## src/rtl/blk_359621_if.sv

```systemverilog
// rtl/blk_359621_if.sv - channel status / trigger / decode bus for the empty-status updater
interface blk_359621_if #(
  parameter int NC = 4,
  parameter int CW = 3,
  parameter int PW = 2
);
  logic [NC-1:0]    input_channel_empty_status;
  logic [NC*CW-1:0] input_channel_counts;
  logic             trigger_valid;
  logic [NC-1:0]    trigger_icd;
  logic [NC-1:0]    decode_dequeue;
  logic             pipeline_flush;
  logic [NC-1:0]    updated_input_channel_empty_status;
  logic [NC*PW-1:0] pending_dequeue_counts;
  logic             error;

  modport master (
    output input_channel_empty_status, input_channel_counts, trigger_valid,
           trigger_icd, decode_dequeue, pipeline_flush,
    input  updated_input_channel_empty_status, pending_dequeue_counts, error
  );

  modport slave (
    input  input_channel_empty_status, input_channel_counts, trigger_valid,
           trigger_icd, decode_dequeue, pipeline_flush,
    output updated_input_channel_empty_status, pending_dequeue_counts, error
  );
endinterface

```

## src/rtl/blk_359621.sv

```systemverilog
// rtl/blk_359621.sv - per-channel in-flight dequeue counter masking input channels as empty
module blk_359621 #(
  parameter int NUM_INPUT_CHANNELS   = 4,
  parameter int CHANNEL_BUFFER_DEPTH = 4,
  parameter int MAX_IN_FLIGHT        = 3,
  parameter bit PESSIMISTIC_MODE     = 1'b0
) (
  input logic         clock,
  input logic         reset_n,
  blk_359621_if.slave bus
);
  localparam int NC = NUM_INPUT_CHANNELS;
  localparam int CW = $clog2(CHANNEL_BUFFER_DEPTH + 1);
  localparam int PW = $clog2(MAX_IN_FLIGHT + 1);
  localparam int MW = (CW > PW) ? CW : PW;
  localparam logic [PW-1:0] PMAX = PW'(MAX_IN_FLIGHT);

  logic [PW-1:0] pending      [NC];
  logic [PW-1:0] pending_next [NC];
  logic [NC-1:0] issue;
  logic [NC-1:0] overflow;
  logic [NC-1:0] underflow;
  logic          error_q;

  assign issue = bus.trigger_icd & {NC{bus.trigger_valid}};

  // Issue and commit in the same cycle cancel; otherwise step by one and saturate at the ends.
  always_comb begin
    for (int i = 0; i < NC; i++) begin
      pending_next[i] = pending[i];
      overflow[i]     = 1'b0;
      underflow[i]    = 1'b0;
      if (issue[i] && !bus.decode_dequeue[i]) begin
        if (pending[i] == PMAX) overflow[i] = 1'b1;
        else                    pending_next[i] = pending[i] + 1'b1;
      end else if (!issue[i] && bus.decode_dequeue[i]) begin
        if (pending[i] == '0) underflow[i] = 1'b1;
        else                  pending_next[i] = pending[i] - 1'b1;
      end
    end
  end

  // A flush discards the uncommitted instructions and their dequeues, but keeps the sticky error.
  always_ff @(posedge clock) begin
    if (!reset_n) begin
      for (int i = 0; i < NC; i++) pending[i] <= '0;
      error_q <= 1'b0;
    end else if (bus.pipeline_flush) begin
      for (int i = 0; i < NC; i++) pending[i] <= '0;
    end else begin
      for (int i = 0; i < NC; i++) pending[i] <= pending_next[i];
      if (|(overflow | underflow)) error_q <= 1'b1;
    end
  end

  assign bus.error = error_q;

  for (genvar g = 0; g < NC; g++) begin : g_ch
    logic [MW-1:0] count_ext;
    logic [MW-1:0] pending_ext;
    logic          reserved_all;

    assign count_ext   = MW'(bus.input_channel_counts[g*CW +: CW]);
    assign pending_ext = MW'(pending[g]);
    // Empty to the trigger stage once every buffered item is already claimed by an in-flight dequeue.
    assign reserved_all = PESSIMISTIC_MODE ? (pending[g] != '0) : (count_ext <= pending_ext);
    assign bus.updated_input_channel_empty_status[g] = bus.input_channel_empty_status[g] | reserved_all;
    assign bus.pending_dequeue_counts[g*PW +: PW]     = pending[g];
  end
endmodule

```

## src/flat_wrapper.sv

```systemverilog
// flat-port wrapper written by rule: the top's interface ports become plain ports
module blk_359621_flat 
#(
  parameter int NUM_INPUT_CHANNELS   = 4,
  parameter int CHANNEL_BUFFER_DEPTH = 4,
  parameter int MAX_IN_FLIGHT        = 3,
  parameter bit PESSIMISTIC_MODE     = 1'b0
)
  (clock, reset_n, bus_input_channel_empty_status, bus_input_channel_counts, bus_trigger_valid, bus_trigger_icd, bus_decode_dequeue, bus_pipeline_flush, bus_updated_input_channel_empty_status, bus_pending_dequeue_counts, bus_error);
  blk_359621_if #(.NC((4)), .CW((3)), .PW((2))) bus_i ();
  input logic clock;
  input logic reset_n;
  input wire logic [$bits(bus_i.input_channel_empty_status)-1:0] bus_input_channel_empty_status;
  input wire logic [$bits(bus_i.input_channel_counts)-1:0] bus_input_channel_counts;
  input wire logic [$bits(bus_i.trigger_valid)-1:0] bus_trigger_valid;
  input wire logic [$bits(bus_i.trigger_icd)-1:0] bus_trigger_icd;
  input wire logic [$bits(bus_i.decode_dequeue)-1:0] bus_decode_dequeue;
  input wire logic [$bits(bus_i.pipeline_flush)-1:0] bus_pipeline_flush;
  output wire logic [$bits(bus_i.updated_input_channel_empty_status)-1:0] bus_updated_input_channel_empty_status;
  output wire logic [$bits(bus_i.pending_dequeue_counts)-1:0] bus_pending_dequeue_counts;
  output wire logic [$bits(bus_i.error)-1:0] bus_error;
  assign bus_i.input_channel_empty_status = bus_input_channel_empty_status;
  assign bus_i.input_channel_counts = bus_input_channel_counts;
  assign bus_i.trigger_valid = bus_trigger_valid;
  assign bus_i.trigger_icd = bus_trigger_icd;
  assign bus_i.decode_dequeue = bus_decode_dequeue;
  assign bus_i.pipeline_flush = bus_pipeline_flush;
  assign bus_updated_input_channel_empty_status = bus_i.updated_input_channel_empty_status;
  assign bus_pending_dequeue_counts = bus_i.pending_dequeue_counts;
  assign bus_error = bus_i.error;
  blk_359621 #(.NUM_INPUT_CHANNELS(NUM_INPUT_CHANNELS), .CHANNEL_BUFFER_DEPTH(CHANNEL_BUFFER_DEPTH), .MAX_IN_FLIGHT(MAX_IN_FLIGHT), .PESSIMISTIC_MODE(PESSIMISTIC_MODE)) u_core (.clock(clock), .reset_n(reset_n), .bus(bus_i));
endmodule
```

## config.mk

```make
export PLATFORM = ihp-sg13g2
export DESIGN_NAME = blk_359621_flat
export DESIGN_NICKNAME = d
export VERILOG_FILES = /design/src/rtl/blk_359621_if.sv /design/src/rtl/blk_359621.sv /design/src/flat_wrapper.sv
export SDC_FILE = /design/constraint.sdc
export NUM_CORES = 1
export LEC_CHECK = 0
export BUFFER_PORTS_ARGS = -buffer_cell sg13g2_buf_2
export CAP_MARGIN = 20
export CELL_PAD_IN_SITES_DETAIL_PLACEMENT = 0
export CELL_PAD_IN_SITES_GLOBAL_PLACEMENT = 2
export CORE_MARGIN = 30
export CORE_UTILIZATION = 25
export DETAILED_ROUTE_END_ITERATION = 16
export HOLD_SLACK_MARGIN = 0.06
export PLACE_DENSITY_LB_ADDON = 0.15
export SYNTH_ARGS = -nofsm -noshare
export SYNTH_HDL_FRONTEND = slang
export SYNTH_SLANG_ARGS = --single-unit
```

## constraint.sdc

```tcl
create_clock -name clock -period 0.9 [get_ports clock]
set_input_delay 0.045 -clock clock [delete_from_list [all_inputs] [get_ports clock]]
set_output_delay 0.045 -clock clock [all_outputs]
set_load 0.02 [all_outputs]
```

# Word level (Yosys, flattened, before mapping)
# Memories as Yosys holds them, arrays and structs flattened.
# Index checks and enable logic that the tools add are counted.
dict set report word_totals {
  reg_bits 1
  ram_bits 8
  in_bits 28
  out_inout_bits 13
  word_cells 106
  memories 1
}
# memory words word_bits read_ports rd_clocked_by_memory_dff write_ports line_no
set memory_table {}
lappend memory_table {u_core.pending 4 2 4 0 4 blk_359621.sv:18} ;# logic [PW-1:0] pending [NC];
dict set report classes {
  add_sub_neg 8
  n_lt_le_gt_ge 4
  eq_ne 4
  mux 51
  bitwise 15
  n_reduce_logical 22
}
# op count
set op_table {}
lappend op_table {{2-to-1 mux 2 bit} 24}
lappend op_table {{2-to-1 mux 1 bit} 27}
lappend op_table {{less-or-equal comparator 3 x 2 -> 1 bit} 4}
lappend op_table {{bitwise OR 1 bit} 12}
lappend op_table {{adder 2 x 1 -> 2 bit (second input constant)} 4}
lappend op_table {{== test 2 bit (second input constant)} 4}
lappend op_table {{logical AND 1 bit} 8}
lappend op_table {{zero test 1 bit} 8}
lappend op_table {{zero test 2 bit} 4}
lappend op_table {{subtractor 2 x 1 -> 2 bit (second input constant)} 4}
lappend op_table {{bitwise AND 4 bit} 1}
lappend op_table {{bitwise OR 4 bit} 1}
lappend op_table {{OR reduction 4 bit} 1}
lappend op_table {{AND reduction 2 bit} 1}
lappend op_table {{inverter 1 bit} 1}

# Longest topological paths before layout
# Gate-level depths: netlist of run 1.
dict set report depth {
  depth_word 8
  ltp_mapped 5
  depth_no_buf 5
}

# Worst setup path before layout of run 1
# OpenSTA, ideal clock, no wires.
dict set report synth_timing {
  kind {register -> register}
  from {memory u_core.pending[3][0]}
  to {register u_core.error_q (netlist: u_core.bus.error)}
  setup_time_ns 0.125
  arrival_ns 0.710
  t_required_ns 0.775
  path_slack_ns 0.064
  stages_incl_launch_ff 6
  n_path_buf 0
  period_less_slack_ns 0.836
  path_cell_list {dfrbpq_1 > nand2b_1 > or3_1 > nand4_1 > nor4_2 > o21ai_1}
}
# element line_no
set synth_lines {}
lappend synth_lines {{start: declaration} blk_359621.sv:18}
lappend synth_lines {{end signal: assignment} blk_359621.sv:47} ;# error_q <= 1'b0;
lappend synth_lines {{end signal: assignment} blk_359621.sv:52} ;# if (|(overflow | underflow)) error_q <= 1'b1;
lappend synth_lines {{end: declaration} blk_359621.sv:23} ;# logic error_q;

==> flow_summary.ini, run 1 <==
[synthesis]
synth_cell_types = 22
synth_top_cell_area_share_pct = 35.8
syn_area_per_cell_sq_um = 12.6
synth_area_sq_um = 1230
yosysWarnings = 1
seq_area_frac_synth_pct = 35.8
ys_ff_latch = 9
synth_ff_type = dfrbpq_1
yosys.area.top_type = dfrbpq_1
synth_area_leaders = dfrbpq_1 36%, a21oi_1 14%, o21ai_1 8.1%, inv_1 5.3%, nand3_1 4.4%
synthCells = 98

[global_route]
grt_usage_pct = 2.82
grt_max_degree = 9
antenna_found_initial = 0
grt_pass1_wl_mm = 5.19
grt_pass1_vias = 789
grt-ovfl-total = 0

[final_layout]
fin_util_pct = 38.4
regArea_sq_um = 450
final_cell_mix = 41 x buf_2, 19 x a21oi_1, 12 x inv_1
fill_cells = 333
final_common_cell = buf_2
drive_above_1_share_pct = 38.4
area_growth_pct = 47.4
multi_input_comb_area_sq_um = 726
antenna_cells = 0
nets = 188

[clock_tree]
cts_made_buffers = 3
clk_latency_ns = 0.17
cts_buffer_depth = 2
htree_levels = 1
clk_pin_slew_ns = 0.04
cts_tree = built
cts_sinks = 9
cts-root-buf = buf_4

[routing]
metal2_length_mm = 2.07
vias = 787
wirelength_mm = 3.62
ant_nets = 0
wire_per_inst_um = 22.8
dr_wl_metal3_mm = 1.54
drt_pass1_iterations = 4
viasPerCell = 4.95
post-route-drc-count = 0
top_layer = Metal4
drt-initial-drc-count = 32
wl_metal4_um = 10

[floorplan]
start_util_pct = 26.0
rows = 18
core_area_sq_um = 4740
die-area_sq_um = 17000
tap_cells = 0
pin_count = 41
die_w_um = 130
die_y_um = 130

[worst_setup_path]
worst-setup-path-type = reg -> out
startpoint_type = register
r2r-start = u_core.pending[0][0]$_SDFFCE_PN0P_
rr_worst_depth = 5
cp_max_fo = 4
rr_endpoint = u_core.bus.error$_SDFFE_PN0P_
worst-r2r-setup-slack_ns = 0.08
worstPathRequired_ns = 0.85
arrival_ns = 0.81
endpoint_kind = primary output

[power_and_ir_drop]
power.density_nw_per_um2 = 513
power_uw = 932
leakage_nw = 187
ir_worst_vdd_v = 0.00174

[timing]
drv_slew = 0
tightestPinTransition_ns = 0.160
hold_viol_final = 0
clock_skew_ns = 0.000437
rsz0062_at_grt = true
slew_headroom_pct = 93.6
final-setup-viol-count = 0
max_freq_ghz = 1.17
min_period_ns = 0.852
fin_crit_sh_pct = 94.6
setup_slack_ns = 0.0482
fanout_violations = 0

[place]
place_congestion = 0.513
pre_cts_ws_ns = 0.0667
dp_hpwl_mm = 3.03
io_buffers = 40

[min_path]
hold_start = bus_decode_dequeue[2]
hp-class = in -> reg
whs_path_depth = 4
min_to = u_core.pending[2][0]$_SDFFE_PP0P_

[run_status]
status = finished clean

[job]
drv_cap = 0
[worst max path at each step]
stage                                           endpoint  slack (ns)  cells past startpoint                          startpoint
2_1_floorplan              u_core.bus.error$_SDFFE_PN0P_        0.06                      5  u_core.pending[3][0]$_SDFFCE_PN0P_
3_3_place_gp               u_core.bus.error$_SDFFE_PN0P_         0.1                      5  u_core.pending[1][0]$_SDFFCE_PN0P_
3_5_place_dp               u_core.bus.error$_SDFFE_PN0P_        0.07                      5  u_core.pending[1][0]$_SDFFCE_PN0P_
4_1_cts        bus_updated_input_channel_empty_status[3]        0.02                      6  u_core.pending[3][1]$_SDFFCE_PN0P_
5_1_grt        bus_updated_input_channel_empty_status[3]       -0.01                      5  u_core.pending[3][1]$_SDFFCE_PN0P_
6_report       bus_updated_input_channel_empty_status[3]        0.05                      6  u_core.pending[3][1]$_SDFFCE_PN0P_
[routing by layer]
layer | vias to the layer above | global-route usage (%)
Metal5 | - | 0
Metal3 | 2 | 4.46
Metal4 | 0 | 0
Metal1 | 454 | -
Metal2 | 331 | 7.14
[per-stage QoR]
step	TNS (ns)	cell area, sq um	std cells	hold WS [ns]
after floorplan	0	1290	106	0.144
after global placement	0	1680	150	0.230
after detailed placement	0	1680	150	0.229
after CTS	0	1770	155	0.0983
after global routing	-0.0145	1820	159	0.111
final	0	1820	159	0.107
[cell usage after synthesis (all sizes together) (2+ instances only)]
master and count:
o21ai 11, dfrbpq 9, nor3 2, a22oi 2, or2 2, nand2b 5, nand2 8, a21oi 19
nor2b 7, nand3 6, nor2 5, and2 3, inv 12, or3 2
[logic make-up after synthesis]
logic type / count (synthesis) / synth area share, %
other: 1 / 0.589
and+or+nand+nor: 43 / 33.3
buffers and inverters: 12 / 5.30
DFF: 9 / 35.8
AOI/OAI and AO/OA: 33 / 25.0
[cell type report]
type / instances / area share (%)
inverters: 12 / 3.90
tie cells: 9 / 3.60
flip-flops and latches: 9 / 24.8
clock buffers: 3 / 2.40
repair buffers: 49 / 25.1
clock inverters: 1 / 0.300
multi-input cells: 76 / 40.0
[where the power goes]
| part | switching, mW | internal [mW] |
|---|---|---|
| registers | 0.00425 | 0.551 |
| logic | 0.0738 | 0.0746 |
| clock network | 0.103 | 0.126 |
[registers in the layout, indices dropped and copies added, names as in the netlist]
signal,cells
u_core.bus.error,1
u_core.pending,8
[worst max-delay path: stages, from the launching register on]
cell      delay (ns)
dfrbpq_2        0.20
buf_8           0.08
inv_4           0.02
a22oi_1         0.08
a21oi_1         0.05
o21ai_1         0.10
buf_2           0.12
[what timing repair did]
action / in CTS / in global routing
hold buffers: 1 / 0
setup endpoints to repair: 1 / 5
hold endpoints to repair: 1 / 0
resized for setup: 3 / 8
setup buffers: 0 / 4
pin swaps: 0 / 2
(Power assumes the default switching activity.)
==> run 2, diff against run 1 <==
- CORE_UTILIZATION: 25 -> 26
- CTS_BUF_LIST: not set -> sg13g2_buf_4 sg13g2_buf_8
==> flow_summary.ini, run 2 (same netlist as run 1, synthesis figures left out) <==
[worst_setup_path]
path_common_cell = a21oi_1
rr_endpoint = u_core.bus.error$_SDFFE_PN0P_
worst-setup-path-type = reg -> out
arrival_ns = 0.79
max_stage_delay_ns = 0.22
cpMaxStageDelayCell = dfrbpq_2
rr_worst_depth = 5
r2r-start = u_core.pending[1][0]$_SDFFCE_PN0P_
worst-r2r-setup-slack_ns = 0.07
cp_max_fo = 7
startpoint_type = register
worstPathRequired_ns = 0.85
crit_chain = inv_1 > a21oi_1 > a21oi_1 > o21ai_1 > buf_2
critPathLaunch = u_core.pending[2][0]$_SDFFE_PP0P_
crit_family = compound AO/OA/AOI/OAI gates
cp_num_buf_inv = 2
endpoint_kind = primary output

[power_and_ir_drop]
clockPowerShare_pct = 23.9
ir_worst_vdd_v = 0.00445
leakage_nw = 178
switching_share_pct = 18.7
power_uw = 923
p_switching_uw = 173
power.density_nw_per_um2 = 519
comb_power_share_pct = 16.0
p_seq_share_pct = 60.1
p_int_uw = 750

[floorplan]
core_area_sq_um = 4640
tap_cells = 0
die-area_sq_um = 16600
rows = 18
pin_count = 41
die_y_um = 129
die_w_um = 129
start_util_pct = 26.6

[routing]
post-route-drc-count = 0
drt-initial-drc-count = 9
wire_per_inst_um = 22.4
drt_pass1_iterations = 3
viasPerCell = 5.08
ant_nets = 0
wirelength_mm = 3.53
vias = 802

[global_route]
grt_usage_pct = 2.92
grt-ovfl-total = 0
grt_pass1_vias = 821
grt_max_degree = 9
grt_pass1_wl_mm = 5.20
antenna_found_initial = 0

[clock_tree]
cts_sinks = 9
cts_tree = built
cts_buffer_depth = 2
cts-root-buf = buf_4
cts_made_buffers = 3
clk_latency_ns = 0.17
clk_pin_slew_ns = 0.04
htree_levels = 1

[place]
dp_cells = 150
io_buffers = 40
pre_cts_ws_ns = 0.0747
dp_hpwl_mm = 3.07
place_congestion = 0.503

[timing]
setup_slack_ns = 0.0612
max_freq_ghz = 1.19
drv_slew = 0
tightestPinTransition_ns = 0.147
fanout_violations = 0
slew_headroom_pct = 94.1
fin_crit_sh_pct = 93.2
hold_viol_final = 0
rsz0062_at_grt = true
clock_skew_ns = 0.00137
final-setup-viol-count = 0
min_period_ns = 0.839

[job]
drv_cap = 0

[final_layout]
antenna_cells = 0
final_cell_mix = 41 x buf_2, 19 x a21oi_1, 12 x inv_1
fin_util_pct = 38.4
nets = 187
fill_cells = 344
largest_register_ff_count = 8
final_cells = 158
area_growth_pct = 44.5
drive_above_1_share_pct = 35.4
final_common_cell = buf_2
top_register = u_core.pending

[min_path]
hp-class = in -> reg
hold_start = bus_decode_dequeue[2]
min_to = u_core.pending[2][0]$_SDFFE_PP0P_
whs_path_depth = 4

[run_status]
status = finished clean
-- run 2: final cells by class --
type / instances / area, sq um / share of cell area, %
Sequential cell: 9 / 445 / 25.0
Clock buffer: 3 / 43.5 / 2.45
Tie cell: 9 / 65.3 / 3.67
Timing Repair Buffer: 48 / 432 / 24.3
Multi-Input combinational cell: 76 / 722 / 40.6
Inverter: 12 / 67.1 / 3.77
Clock inverter: 1 / 5.44 / 0.306
-- run 2: worst max-delay path by stage --
stage,slack (ns),cells after the start,endpoint
2_1_floorplan,0.06,5,u_core.bus.error$_SDFFE_PN0P_
3_3_place_gp,0.09,5,u_core.bus.error$_SDFFE_PN0P_
3_5_place_dp,0.07,5,u_core.bus.error$_SDFFE_PN0P_
4_1_cts,0.01,5,bus_updated_input_channel_empty_status[2]
5_1_grt,-0.04,5,bus_updated_input_channel_empty_status[2]
6_report,0.06,5,bus_updated_input_channel_empty_status[2]
-- run 2: timing repair --
item | in CTS | in global routing
setup buffers | 0 | 3
resized for setup | 1 | 3
gates cloned | 0 | 0
setup endpoints to repair | 1 | 4
endpoints found under the hold margin | 1 | 0
pin swaps | 0 | 1
hold buffers | 1 | 0
-- run 2: layer usage --
metal   global-route usage, %  wire [um]  up-vias
Metal1                      -          -      455
Metal2                   6.80       1790      343
Metal3                   5.05       1730        4
Metal4                      0         18        0
Metal5                      0          0        -
-- run 2: stage by stage --
step / setup TNS, ns / hold WS, ns / cell area, sq um
floorplan: 0 / 0.144 / 1290
global placement: 0 / 0.228 / 1680
detailed placement: 0 / 0.228 / 1680
CTS: 0 / 0.100 / 1750
global route: -0.0456 / 0.103 / 1780
finish: 0 / 0.109 / 1780
-- run 2: worst register-to-register path, stage by stage (launching register included) --
cell and delay [ns]:
dfrbpq_1 0.22, nor2b_1 0.17, nand3_1 0.11, o21ai_1 0.08, nor4_2 0.07, o21ai_1 0.07
-- run 2: power by group through the flow --
stage	sequential, mW	combinational [mW]	clock (mW)
2_1_floorplan	0.565	0.0679	0
3_3_place_gp	0.560	0.144	0
3_5_place_dp	0.560	0.146	0
4_1_cts	0.554	0.149	0.229
5_1_grt	0.554	0.164	0.248
6_report	0.554	0.148	0.221
